--- config.mk ---
export PLATFORM = asap7
export DESIGN_NAME = fifo_bank_fwft
export DESIGN_NICKNAME = d
export VERILOG_FILES = /design/src/rtl/fifo_pkg.sv /design/src/rtl/fifo_channel.sv /design/src/rtl/fifo_bank_fwft.sv
export SDC_FILE = /design/constraint.sdc
export NUM_CORES = 1
export LEC_CHECK = 0
export ABC_AREA = 0
export BUFFER_PORTS_ARGS = -buffer_cell BUFx2_ASAP7_75t_R
export CORE_MARGIN = 1.2
export CORE_UTILIZATION = 62
export CORNER = BC
export CTS_CLUSTER_DIAMETER = 20
export DETAILED_ROUTE_END_ITERATION = 12
export PLACE_DENSITY = 0.81
export SYNTH_ARGS = -nofsm -noshare
export SYNTH_HDL_FRONTEND = slang
export SYNTH_SLANG_ARGS = --single-unit
export TNS_END_PERCENT = 20
--- constraint.sdc ---
# times in ps, capacitances in fF
create_clock -name clk -period 440 [get_ports clk]
set_input_delay 132 -clock clk [delete_from_list [all_inputs] [get_ports clk]]
set_output_delay 132 -clock clk [all_outputs]
set_load 3 [all_outputs]
--- src/rtl/fifo_pkg.sv ---
// Shared FIFO constants and sizing helpers, also used by the operand loaders.
package fifo_pkg;

   localparam int DEF_DATA_WIDTH = 8;
   localparam int DEF_DEPTH      = 16;
   localparam int DEF_NUM_CH     = 4;

   // Level counter must represent 0..DEPTH inclusive.
   function automatic int cnt_width(input int depth);
      return $clog2(depth + 1);
   endfunction

endpackage

--- src/rtl/fifo_channel.sv ---
// One first-word-fall-through channel: storage, wrap-by-compare pointers, level and flags.
module fifo_channel
   import fifo_pkg::*;
#(
   parameter  int DATA_WIDTH = DEF_DATA_WIDTH,
   parameter  int DEPTH      = DEF_DEPTH,
   parameter  int AF_MARGIN  = 2,
   parameter  int AE_MARGIN  = 2,
   localparam int CNT_W      = cnt_width(DEPTH)
) (
   input  logic                  clk,
   input  logic                  rst_n,
   input  logic                  flush,
   input  logic                  in_valid,
   output logic                  in_ready,
   input  logic [DATA_WIDTH-1:0] in_data,
   output logic                  out_valid,
   input  logic                  out_ready,
   output logic [DATA_WIDTH-1:0] out_data,
   output logic [CNT_W-1:0]      level,
   output logic                  almost_full,
   output logic                  almost_empty
);

   localparam int PTR_W = $clog2(DEPTH);
   localparam logic [CNT_W-1:0] FULL_LVL = CNT_W'(DEPTH);
   localparam logic [CNT_W-1:0] AF_LVL   = CNT_W'(DEPTH - AF_MARGIN);
   localparam logic [CNT_W-1:0] AE_LVL   = CNT_W'(AE_MARGIN);
   localparam logic [PTR_W-1:0] LAST_PTR = PTR_W'(DEPTH - 1);

   if (DEPTH < 2 || AF_MARGIN >= DEPTH || AE_MARGIN >= DEPTH) begin : g_bad_param
      $error("fifo_channel: illegal DEPTH/AF_MARGIN/AE_MARGIN combination");
   end

   logic [DATA_WIDTH-1:0] mem [DEPTH];
   logic [PTR_W-1:0]      wr_ptr, rd_ptr;
   logic                  push, pop;

   // Explicit wrap so non-power-of-2 depths work.
   function automatic logic [PTR_W-1:0] ptr_inc(input logic [PTR_W-1:0] p);
      return (p == LAST_PTR) ? '0 : p + 1'b1;
   endfunction

   // Handshake decode depends on registered level only: no in->out comb paths.
   assign in_ready     = (level != FULL_LVL);
   assign out_valid    = (level != '0);
   assign almost_full  = (level >= AF_LVL);
   assign almost_empty = (level <= AE_LVL);
   assign out_data     = out_valid ? mem[rd_ptr] : '0;

   assign push = in_valid & in_ready;
   assign pop  = out_valid & out_ready;

   always_ff @(posedge clk or negedge rst_n) begin
      if (!rst_n) begin
         wr_ptr <= '0;
         rd_ptr <= '0;
         level  <= '0;
      end else if (flush) begin
         wr_ptr <= '0;
         rd_ptr <= '0;
         level  <= '0;
      end else begin
         if (push) wr_ptr <= ptr_inc(wr_ptr);
         if (pop)  rd_ptr <= ptr_inc(rd_ptr);
         case ({push, pop})
            2'b10:   level <= level + 1'b1;
            2'b01:   level <= level - 1'b1;
            default: level <= level;
         endcase
      end
   end

   // Storage is intentionally not reset; level gates visibility.
   always_ff @(posedge clk) begin
      if (push && !flush) mem[wr_ptr] <= in_data;
   end

endmodule

--- src/rtl/fifo_bank_fwft.sv ---
// Bank of NUM_CH independent FWFT FIFOs, one per systolic array edge row/column.
module fifo_bank_fwft
   import fifo_pkg::*;
#(
   parameter  int DATA_WIDTH = DEF_DATA_WIDTH,
   parameter  int DEPTH      = DEF_DEPTH,
   parameter  int NUM_CH     = DEF_NUM_CH,
   parameter  int AF_MARGIN  = 2,
   parameter  int AE_MARGIN  = 2,
   localparam int CNT_W      = cnt_width(DEPTH)
) (
   input  logic                         clk,
   input  logic                         rst_n,
   input  logic [NUM_CH-1:0]            flush,
   input  logic [NUM_CH-1:0]            in_valid,
   output logic [NUM_CH-1:0]            in_ready,
   input  logic [NUM_CH*DATA_WIDTH-1:0] in_data,
   output logic [NUM_CH-1:0]            out_valid,
   input  logic [NUM_CH-1:0]            out_ready,
   output logic [NUM_CH*DATA_WIDTH-1:0] out_data,
   output logic [NUM_CH*CNT_W-1:0]      level,
   output logic [NUM_CH-1:0]            almost_full,
   output logic [NUM_CH-1:0]            almost_empty
);

   logic [NUM_CH-1:0][DATA_WIDTH-1:0] in_data_a, out_data_a;
   logic [NUM_CH-1:0][CNT_W-1:0]      level_a;

   // Packed 2-D views share bit order with the flat buses: channel i at [i*W +: W].
   assign in_data_a = in_data;
   assign out_data  = out_data_a;
   assign level     = level_a;

   for (genvar i = 0; i < NUM_CH; i++) begin : g_ch
      fifo_channel #(
         .DATA_WIDTH (DATA_WIDTH),
         .DEPTH      (DEPTH),
         .AF_MARGIN  (AF_MARGIN),
         .AE_MARGIN  (AE_MARGIN)
      ) u_ch (
         .clk          (clk),
         .rst_n        (rst_n),
         .flush        (flush[i]),
         .in_valid     (in_valid[i]),
         .in_ready     (in_ready[i]),
         .in_data      (in_data_a[i]),
         .out_valid    (out_valid[i]),
         .out_ready    (out_ready[i]),
         .out_data     (out_data_a[i]),
         .level        (level_a[i]),
         .almost_full  (almost_full[i]),
         .almost_empty (almost_empty[i])
      );
   end

endmodule

## Word-level counts from Yosys, hierarchy flattened

Memories as Yosys holds them, arrays and structs flattened.
Index checks and enable logic that the tools add are counted.

| cells by class | value |
|---|---|
| equal/unequal tests | 20 |
| bitwise gates (word level) | 8 |
| order comparisons | 8 |
| add/subtract/negate cells | 16 |
| multiplexer cells | 44 |
| reductions and logical operators | 24 |

Operator list:

| cell | number |
|---|---|
| 2-to-1 mux 4 bit | 24 |
| one-hot mux 5 bit (2 select lines) | 4 |
| adder 4 x 1 -> 4 bit, second input constant | 8 |
| == test 4 bit, second input constant | 8 |
| 2-to-1 mux 8 bit | 4 |
| adder 5 x 1 -> 5 bit, second input constant | 4 |
| greater-or-equal comparator 5 x 4 -> 1 bit, second input constant | 4 |
| less-or-equal comparator 5 x 2 -> 1 bit, second input constant | 4 |
| 2-to-1 mux 5 bit | 4 |
| != test 5 bit, second input constant | 4 |
| nonzero test 5 bit | 4 |
| subtractor 5 x 1 -> 5 bit, second input constant | 4 |
| nonzero test 2 bit | 8 |
| nonzero test 3 bit | 4 |
| AND 1 bit | 8 |
| == test 2 x 1 -> 1 bit, second input constant | 4 |
| == test 2 bit, second input constant | 4 |
| 2-to-1 mux 1 bit | 8 |
| logical AND 1 bit | 4 |
| logical NOT 1 bit | 4 |

| storage, ports and cells | value |
|---|---|
| word-level logic and storage cells | 136 |
| register bits | 52 |
| memories | 4 |
| input bits | 46 |
| bits in writable memories | 512 |
| output and inout bits | 68 |

Memories:

| name | depth | bits a word | read ports | clocked after memory_dff | wr ports | line | source |
|---|---|---|---|---|---|---|---|
| g_ch[0].u_ch.mem | 16 | 8 | 1 | 0 | 1 | fifo_channel.sv:35 | `logic [DATA_WIDTH-1:0] mem [DEPTH];` |
| g_ch[1].u_ch.mem | 16 | 8 | 1 | 0 | 1 | fifo_channel.sv:35 |  |
| g_ch[2].u_ch.mem | 16 | 8 | 1 | 0 | 1 | fifo_channel.sv:35 |  |
| g_ch[3].u_ch.mem | 16 | 8 | 1 | 0 | 1 | fifo_channel.sv:35 |  |

## Longest topological paths before layout

Gate-level depths: netlist (run 1).

| depth | value |
|---|---|
| depth in word-level cells | 5 |
| depth in mapped cells | 12 |

## Hierarchy

Synthesis (run 1) repeated with hierarchy kept, for this count alone.

| second synthesis, totals | value |
|---|---|
| cells, all modules | 3262 |
| area total of the unflattened synthesis | 411.477 um^2 |

By module, submodules not included:

| module | area an instance (um^2) | times used | seq. area each (um^2) | cells an instance |
|---|---|---|---|---|
| fifo_channel at g_ch[0].u_ch ... | 103.037 | 2 | 42.253 | 816 |
| fifo_channel at g_ch[2].u_ch | 102.935 | 1 | 42.253 | 815 |
| fifo_channel at g_ch[3].u_ch | 102.468 | 1 | 42.253 | 815 |

## Worst setup path after synthesis (run 1)

No wires, ideal clock.

| timing | value |
|---|---|
| path kind | input to register |
| from | input port in_valid[1] |
| to | register g_ch[1].u_ch.level[3] |
| library setup time | 14.6 ps |
| required time | 425.4 ps |
| setup slack | 76.2 ps |
| stages | 11 |
| arrival | 349.2 ps |
| cell sequence | INVx1 OA21x2 NAND2x1 INVx1 FAx1 FAx1 OR2x2 OA211x2 AO31x2 XNOR2x2 AND2x2 |

| between the ends | value |
|---|---|
| longest elaborated chain between the ends | 4 |

Ends and longest elaborated chain:

| item | line | source |
|---|---|---|
| from (decl) | fifo_bank_fwft.sv:15 | `input logic [NUM_CH-1:0] in_valid,` |
| AND 1 bit * | fifo_channel.sv:51 | `assign push = in_valid & in_ready;` |
| == test 2 x 1 -> 1 bit or == test 2 bit (tied branches) | fifo_channel.sv:66 | `case ({push, pop})` |
| one-hot mux 5 bit (2 select lines) | fifo_channel.sv:66 |  |
| 2-to-1 mux 5 bit | fifo_channel.sv:59 | `end else if (flush) begin` |
| to (signal assigned) | fifo_channel.sv:67 | `2'b10: level <= level + 1'b1;` |
| to (signal assigned) | fifo_channel.sv:68 | `2'b01: level <= level - 1'b1;` |
| to (signal assigned) | fifo_channel.sv:69 | `default: level <= level;` |
| to (decl) | fifo_channel.sv:20 | `output logic [CNT_W-1:0] level,` |

Every way passes the cells marked *; elsewhere a longest branch is shown, timed or not.
A chain may end at the register's enable or synchronous reset.

## Worst setup path in the final report (run 1)

| timing | value |
|---|---|
| from | register g_ch[3].u_ch.rd_ptr[1] |
| to | output port out_data[25] |

| between the ends | value |
|---|---|
| longest elaborated chain between the ends | 2 |

Ends and longest elaborated chain:

| item | line | source |
|---|---|---|
| from (decl) | fifo_channel.sv:36 | `logic [PTR_W-1:0] wr_ptr, rd_ptr;` |
| from (signal assigned) | fifo_channel.sv:65 | `if (pop) rd_ptr <= ptr_inc(rd_ptr);` |
| memory (16 x 8 bit) | -- |  |
| 2-to-1 mux 8 bit | fifo_channel.sv:49 | `assign out_data = out_valid ? mem[rd_ptr] : '0;` |
| to (decl) | fifo_bank_fwft.sv:20 | `output logic [NUM_CH*DATA_WIDTH-1:0] out_data,` |

Every way passes these cells.

==> impl_metrics.tcl, run 1 <==
set metrics [dict create \
    status "complete, no violations" \
    syn_avg_cell_area_um2 0.1239 \
    hold_end "g_ch[0].u_ch.mem[10][1]" \
    stdcell_area_um2 415.9 \
    yosys_warnings 1 \
    max_slew_margin_pct 30.40 \
    yosys-top-cells-count "512 x DFFHQNx1, 476 x AO21x1, 402 x NAND2x1" \
    arrival_ps 307 \
    min_path_cells 2 \
    die_h_um 27.95 \
    synth.most_common_cell "DFFHQNx1" \
    hpwl_um 5007 \
    fp.dieArea_um2 781.2 \
    finalHoldViolations 0 \
    r2r-start "g_ch[1].u_ch.level[2]" \
    grt_max_degree 132 \
    ys.flop_type "DFFHQNx1" \
    ctsHtreeMaxLevel 1 \
    wl_m2_um 2938 \
    clkLatencyLatePin_ps 77 \
    crit_buf_inv 2 \
    drv_cap 0 \
    numPortBuffers 113 \
    r2r-end "g_ch[1].u_ch.level[3]" \
    grt.total_usage_pct 11.21 \
    pre_cts_ws_ps 45.99 \
    synth_area_leaders "DFFHQNx1 37%, AO21x1 10%, NAND2x1 8.7%" \
    holdCritStartpoint "g_ch[0].u_ch.mem[10][1]" \
    clock_path_buffers 3 \
    totalWireLength_um 7620 \
    gp_congestion 0.5849 \
    worst_pin_slew_ps 222.7 \
    required_ps 308 \
    overflow 0 \
    tritoncts "built" \
    yosys.cell_types.count 37 \
    routedWlPerCell_um 2.195 \
    finalSetupTns_ps 0 \
    max_stage_delay_ps 71 \
    hold_buffers 0 \
    setup_violations 0 \
    num_io_pins 114 \
    end_kind "output port" \
    synth-seq-area-share_pct 41.76 \
    yosys.area.top_type_share_pct 36.89 \
    placed_area_um2 402.3 \
    cp-start-kind "flip-flop" \
    cts_sinks 564 \
    async_reset_ff_share_pct 9.220 \
    first_pass_iters 4 \
    cp_max_fo 39 \
    initial_core_util_pct 62.57 \
    synth_largest_area_cell "DFFHQNx1" \
    core_area_um2 646.9 \
    grt_first_pass_wirelength_um 12030 \
    grt_pass1_vias 24068 \
    cp_top_family "flip-flops" \
    dr_wl_m4_um 799 \
    reg2reg_depth 11 \
    drtIter0Drc 725 \
    n_antenna_cell 0 \
    power.density_nw_per_um2 17430 \
    post-route-period-util_pct 99.85 \
    viasPerCell 7.749 \
    rsz0062_at_grt "true" \
    ys_seq_elements 564 \
    vias 26897 \
    hp-class "reg2reg" \
    path_class "reg2out" \
    slew_violations 0 \
    setup_ws_ps 0.6508 \
    irDropWorstVdd_mv 6.497 \
    cp_cell_sequence "BUFx6f > NAND2x1 > OA211x2 > OR3x1 > OA21x2 > AO21x1 > BUFx2" \
    crit_slowest_cell "DFFASRHQNx1" \
    finalNetCount 3267 \
    leakage_nw 268.3 \
    die_w_um 27.95 \
    rrSetupSlack_ps 103 \
    syn_inst 3266 \
    cts_root_buf "BUFx8" \
    areaGrowthSynthToFinish_pct 2.763 \
    clock.fmax_ghz 2.276 \
    route.detailed.drc 0 \
    period_needed_ps 439.3 \
    cts_buffers 29 \
    route.m3.wl_um 3755 \
    ant_nets 0 \
    clock_skew_ps 9.827 \
    clkSlewWorstSetupHoldPaths_ps 18 \
    rows 94 \
    drive_gt1_share_pct 22.53 \
    synth_area_um2 404.8 \
]
==> cells by family after synthesis <==
family          after synthesis  synth area share (%)
other cells                   1               0.01081
fa+ha+maj                     8                0.4034
flops                       564                 41.76
xor+xnor                     21                0.8321
simple gates               1130                 24.89
buf+inv                     608                 9.178
compound gates              934                 22.93
==> flip-flops by register name, indices dropped and copies added, names as in the netlist <==
register and flops:
g_ch.u_ch.rd_ptr 16, g_ch.u_ch.level 20, g_ch.u_ch.wr_ptr 16, g_ch.u_ch.mem 512
==> layer usage <==
metal | part of all wire [%] | track usage [%] | vias up
M4 | 10 | 1.723 | 115
M3 | 49 | 23.32 | 1550
M5 | 1.7 | 1.416 | 0
M6 | 0 | 0 | 0
M1 | - | - | 10550
M7 | 0 | 0 | -
M2 | 39 | 27.94 | 14682
==> how the worst max path moves through the flow <==
stage	to	start	slack, ps	cells after the start
after floorplan	g_ch[1].u_ch.level[3]	in_valid[1]	76	11
after global placement	g_ch[1].u_ch.level[3]	in_valid[1]	48	12
after detailed placement	g_ch[1].u_ch.level[3]	in_valid[1]	46	12
after CTS	out_data[19]	g_ch[2].u_ch.rd_ptr[1]	3	7
after global routing	out_data[28]	g_ch[3].u_ch.rd_ptr[1]	-4	7
final	out_data[25]	g_ch[3].u_ch.rd_ptr[1]	0.7	7
==> placed cells by master (no fill, tap or decap), types with 15 or more instances in the layout <==
cell type and count:
OR3x1 134, XNOR2x2 16, AO21x1 476, INVx1 318, BUFx2 116, TIEHIx1 52
BUFx16f 28, NOR2x1 388, AND2x2 46, OA211x2 231, DFFHQNx1 512, BUFx3 24
AOI21x1 16, OA21x2 193, AND4x1 31, AND3x1 83, DFFASRHQNx1 52, NAND2x1 402
OR2x2 15
==> worst register-to-register path, stage delays in order, from the launching register on <==
cell         delay [ps]
DFFASRHQNx1          58
AND4x2               45
NAND2x1              22
NAND2x1              23
INVx1                12
FAx1                 30
FAx1                 36
OR2x2                26
OA211x2              22
AO31x2               15
XNOR2x2              19
AND2x2               14
==> area by class of cell <==
type,count,area [µm²]
multi-input combinational,2093,198.6
clock inverter,6,0.4666
tap,236,6.882
timing repair buffer,148,12.85
clock buffer,47,11.58
tie,52,2.274
sequential,564,169.0
inverter,325,14.32
fill,3255,230.9
==> power by group <==
group	switching (mW)	internal, mW	total, mW
Clock	0.666	0.740	1.41
Sequential	0.328	2.48	2.81
Combinational	1.43	1.60	3.03
==> repair_timing <==
item | 4_1_cts | 5_1_grt
pin swaps | 0 | 39
gates cloned | 0 | 3
hold endpoints to repair | 0 | 0
endpoints found under the setup margin | 30 | 26
gates resized for setup | 4 | 7
setup buffers | 2 | 4
==> through the flow <==
step	cells	hold WS (ps)	power, mW	util (%)
after floorplan	3317	43.45	5.484	-
after global placement	3409	44.66	5.835	62.19
after detailed placement	3409	44.82	5.873	62.19
after CTS	3464	45.21	7.233	64.10
after global routing	3471	46.27	7.456	64.30
final	3471	45.03	7.250	64.30
(Power assumes the default switching activity.)
==> run 2, diff against run 1 <==
- SYNTH_HIERARCHICAL: unset -> 1
- SYNTH_MINIMUM_KEEP_SIZE: unset -> 0
==> impl_metrics.tcl, run 2 <==
set metrics [dict create \
    setup_ws_ps -8.872 \
    drv_cap 0 \
    syn_avg_cell_area_um2 0.1261 \
    die_h_um 28.16 \
    highest_layer "M6" \
    fin_util_pct 64.14 \
    yosys.cell_types.count 40 \
    rows 94 \
    hpwl_um 5054 \
    ctsHtreeMaxLevel 1 \
    initial_core_util_pct 63.07 \
    yosys-top-cells-count "519 x NAND2x1, 512 x DFFHQNx1, 337 x INVx1" \
    instances_no_fill 3483 \
    drtIter0Drc 697 \
    viasPerCell 7.765 \
    finalSetupTns_ps -46.71 \
    worst_pin_slew_ps 205.6 \
    largest_register_ffs 512 \
    dp_cells 3429 \
    rrSetupSlack_ps 113 \
    areaGrowthSynthToFinish_pct 1.694 \
    final_common_cell "NAND2x1" \
    path_class "reg2out" \
    holdWs_ps 45.25 \
    yosys.area.top_type_share_pct 36.28 \
    r2r-end "g_ch[3].u_ch/level[3]" \
    wl_m2_um 2870 \
    totalWireLength_um 7615 \
    async_reset_ff_share_pct 9.220 \
    clock_skew_ps 9.065 \
    end_kind "output port" \
    die_w_um 28.16 \
    first_pass_iters 4 \
    holdCritStartpoint "g_ch[2].u_ch/mem[6][6]" \
    n_antenna_cell 0 \
    violations "setup timing" \
    gp_congestion 0.5885 \
    hold_end "g_ch[2].u_ch/mem[6][6]" \
    clkLatencyLatePin_ps 76 \
    yosys_warnings 36 \
    finalHoldViolations 0 \
    cts_buffers 29 \
    tritoncts "built" \
    hold_buffers 0 \
    placed_area_um2 405.5 \
    routedWlPerCell_um 2.186 \
    cts_root_buf "BUFx8" \
    route.detailed.drc 0 \
    vias 27045 \
    power.density_nw_per_um2 17780 \
    ys_seq_elements 564 \
    rsz0062_at_grt "false" \
    grt_pass1_vias 24236 \
    num_io_pins 114 \
    period_needed_ps 448.9 \
    stdcell_area_um2 418.4 \
    irDropWorstVdd_mv 7.415 \
    cp_max_fo 82 \
    synth-seq-area-share_pct 41.07 \
    reg2reg_depth 11 \
    ant_nets 0 \
    synth_largest_area_cell "DFFHQNx1" \
    grt_first_pass_wirelength_um 12010 \
    leakage_nw 267.2 \
    top_regs "g_ch.u_ch/mem x512, g_ch.u_ch/level x20" \
    core_area_um2 652.4 \
    clock_path_buffers 3 \
    clock.fmax_ghz 2.228 \
    syn_inst 3262 \
    required_ps 308 \
    finalNetCount 3280 \
    cts_sinks 564 \
    status "finished, violations left" \
    power.total_mw 7.438 \
    min_path_cells 2 \
    r2r-start "g_ch[3].u_ch/level[2]" \
    cp-start-kind "flip-flop" \
    clkSlewWorstSetupHoldPaths_ps 14 \
    arrival_ps 317 \
    dr_wl_m4_um 797 \
    synth_area_um2 411.5 \
    route.m3.wl_um 3756 \
    overflow 0 \
    grt.total_usage_pct 11.13 \
    numPortBuffers 113 \
    synth_area_leaders "DFFHQNx1 36%, NAND2x1 11%, OA21x2 7.8%" \
    hp-class "reg2reg" \
    grt_max_degree 83 \
    ys.flop_type "DFFHQNx1" \
    pre_cts_ws_ps 63.43 \
    setup_violations 7 \
    post-route-period-util_pct 102.0 \
    top_register "g_ch.u_ch/mem" \
    fp.dieArea_um2 793.0 \
    synth.most_common_cell "NAND2x1" \
    drive_gt1_share_pct 27.47 \
    max_slew_margin_pct 35.75 \
    layout_common_cells "519 x NAND2x1, 512 x DFFHQNx1, 334 x INVx1, 320 x AO21x1, 315 x OA21x2" \
    slew_violations 0 \
]
## run 2: area by class of cell
| type | count | area, µm² |
|---|---|---|
| well taps | 236 | 6.882 |
| repair buffers | 141 | 11.20 |
| clock buffers | 44 | 11.75 |
| flip-flops and latches | 564 | 169.0 |
| clock inverters | 8 | 0.9769 |
| inverters | 344 | 15.19 |
| multi-input cells | 2094 | 201.2 |
| tie cells | 52 | 2.274 |
| fillers | 3210 | 233.9 |
## run 2: worst max-delay path, stage by stage, from the launching register on
cell         delay (ps)
DFFASRHQNx1          46
BUFx6f               24
OA211x2              52
OR3x1                21
OA21x2               13
AO21x1               15
BUFx2                17
## run 2: power by group
part	internal [mW]	switching, mW	leakage, nW
registers	2.47	0.323	75.1
clock network	0.765	0.681	12.2
logic	1.72	1.48	180
total	4.96	2.48	267
## run 2: worst max path at each step
stage                      startpoint               endpoint  slack, ps
2_1_floorplan             in_valid[3]  g_ch[3].u_ch/level[3]         91
3_3_place_gp              in_valid[3]  g_ch[3].u_ch/level[3]         65
3_5_place_dp              in_valid[3]  g_ch[3].u_ch/level[3]         63
4_1_cts        g_ch[1].u_ch/rd_ptr[1]            out_data[9]         -5
5_1_grt        g_ch[3].u_ch/rd_ptr[1]           out_data[26]        0.4
6_report       g_ch[3].u_ch/rd_ptr[1]           out_data[28]         -9
## run 2: routing by layer
layer  up-vias  GRT usage (%)
M7           -              0
M6           0              0
M5           2          1.811
M4         148          1.711
M3        1592          23.23
M2       14754          27.31
M1       10549              -
## run 2: cell families (layout without fill, tap and decap cells)
family / count (synthesis) / in the layout / share of synthesized area [%]
flops: 564 / 564 / 41.07
fa+ha+maj: 8 / 8 / 0.3969
other cells: 4 / 52 / 0.04252
compound gates: 918 / 918 / 22.61
buf+inv: 600 / 537 / 9.996
simple gates: 1150 / 1150 / 25.17
xor+xnor: 18 / 18 / 0.7087
## run 2: timing repair
item,in CTS,in global routing
pin swaps,0,6
setup buffers,0,2
gates resized for setup,2,3
setup endpoints to repair,24,24
==> run 3, diff against run 2 <==
- PLACE_DENSITY: 0.81 -> 0.82
==> impl_metrics.tcl, run 3 (synthesized netlist as in run 2, its figures left out) <==
set metrics [dict create \
    status "finished, violations left" \
    violations "setup timing" \
    grt_first_pass_wirelength_um 12170 \
    power.density_nw_per_um2 17660 \
    ctsHtreeMaxLevel 1 \
    viasPerCell 7.764 \
    period_needed_ps 444.0 \
    arrival_ps 312 \
    holdCritStartpoint "g_ch[1].u_ch/mem[2][7]" \
    totalWireLength_um 7714 \
    drtIter0Drc 853 \
    holdWs_ps 45.17 \
    placed_area_um2 405.4 \
    finalHoldViolations 0 \
    required_ps 308 \
    areaGrowthSynthToFinish_pct 1.435 \
    dr_wl_m4_um 813 \
    initial_core_util_pct 63.07 \
    multiInputGateArea_um2 201.2 \
    worst_pin_slew_ps 205.8 \
    overflow 0 \
    hold_buffers 0 \
    top_register "g_ch.u_ch/mem" \
    grt_max_degree 80 \
    hpwl_um 5124 \
    regArea_um2 169.0 \
    core_area_um2 652.4 \
    fp.dieArea_um2 793.0 \
    grt_pass1_vias 24345 \
    cts_sinks 564 \
    routedWlPerCell_um 2.215 \
    clock_skew_ps 10.16 \
    drive_gt1_share_pct 27.50 \
    largest_register_ffs 512 \
    ant_nets 0 \
    n_antenna_cell 0 \
    rows 94 \
    rsz0062_at_grt "true" \
    gp_congestion 0.5836 \
    die_w_um 28.16 \
    slew_violations 0 \
    stdcell_area_um2 417.4 \
    numPortBuffers 113 \
    clkSlewWorstSetupHoldPaths_ps 17 \
    top_regs "g_ch.u_ch/mem x512, g_ch.u_ch/level x20" \
    grt.total_usage_pct 11.28 \
    nFillCells 3288 \
    irDropWorstVdd_mv 6.967 \
    wl_m2_um 2940 \
    leakage_nw 266.3 \
    num_io_pins 114 \
    drv_cap 0 \
    tritoncts "built" \
    setup_ws_ps -3.953 \
    cp-start-kind "flip-flop" \
    first_pass_iters 4 \
    max_slew_margin_pct 35.70 \
    finalNetCount 3280 \
    die_h_um 28.16 \
    layout_common_cells "519 x NAND2x1, 512 x DFFHQNx1, 333 x INVx1, 320 x AO21x1, 315 x OA21x2" \
    clkLatencyLatePin_ps 79 \
    cts_root_buf "BUFx8" \
    path_class "reg2out" \
    r2r-start "g_ch[3].u_ch/level[2]" \
    pre_cts_ws_ps 60.34 \
    clock.fmax_ghz 2.252 \
    cts_buffers 29 \
    vias 27043 \
    hp-class "reg2reg" \
    final_common_cell "NAND2x1" \
    end_kind "output port" \
    critPathLaunch "g_ch[3].u_ch/rd_ptr[1]" \
    cp_max_fo 52 \
    post-route-period-util_pct 100.9 \
    route.m3.wl_um 3805 \
    clock_path_buffers 3 \
    route.detailed.drc 0 \
    setup_violations 7 \
]
==> run 3: path summary, 6_finish.rpt <==
| kind | to | slack, ps | cells past startpoint |
|---|---|---|---|
| worst max-delay path | out_data[28] | -4 | 6 |
| worst min register to register | g_ch[1].u_ch/mem[2][7] | 45 | 2 |
| max in group asynchronous | g_ch[2].u_ch/rd_ptr[0] | 299 | 1 |
| min in group asynchronous | g_ch[3].u_ch/rd_ptr[3] | 94 | 1 |
| worst max register to register | g_ch[3].u_ch/level[3] | 113 | 11 |
| worst min-delay path | g_ch[1].u_ch/mem[2][7] | 45 | 2 |
==> run 3: area by class of cell <==
| type | count | share of cell area (%) |
|---|---|---|
| Tap cell | 236 | 1.649 |
| Multi-Input combinational cell | 2094 | 48.20 |
| Clock inverter | 7 | 0.1467 |
| Sequential cell | 564 | 40.49 |
| Tie cell | 52 | 0.5449 |
| Timing Repair Buffer | 141 | 2.700 |
| Clock buffer | 45 | 2.627 |
| Inverter | 344 | 3.643 |
==> run 3: what timing repair did <==
action / in CTS / in global routing
pin swaps: 0 / 10
endpoints found under the hold margin: 0 / 0
endpoints found under the setup margin: 24 / 31
setup buffers: 0 / 3
resized for setup: 2 / 5
gates cloned: 0 / 0
==> run 3: metal layers <==
layer,up-vias,GRT usage (%),share of wire [%]
M1,10548,-,-
M2,14736,27.91,38
M3,1601,23.51,49
M4,158,1.730,11
M5,0,1.641,2.0
M6,0,0,0
M7,-,0,0
==> run 3: per-stage QoR <==
stage                     TNS (ps)  instances  total power [mW]  util [%]
after floorplan                  0       3310             5.595         -
after global routing        -5.401       3483             7.570     63.98
after CTS                   -32.46       3480             7.368     63.92
after global placement           0       3428             6.001     62.14
after detailed placement         0       3428             6.039     62.14
final                       -11.13       3483             7.373     63.98
==> run 3: worst max-delay path: stages, from the launching register on <==
cell and delay (ps):
DFFASRHQNx1 49, BUFx4f 28, OA211x2 48, OR3x1 24, OA21x2 14, AO21x1 15
BUFx2 17
==> run 3: where the power goes <==
part           switching [mW]  internal [mW]
logic                    1.48           1.72
clock network           0.673          0.700
registers               0.327           2.47
total                    2.48           4.89
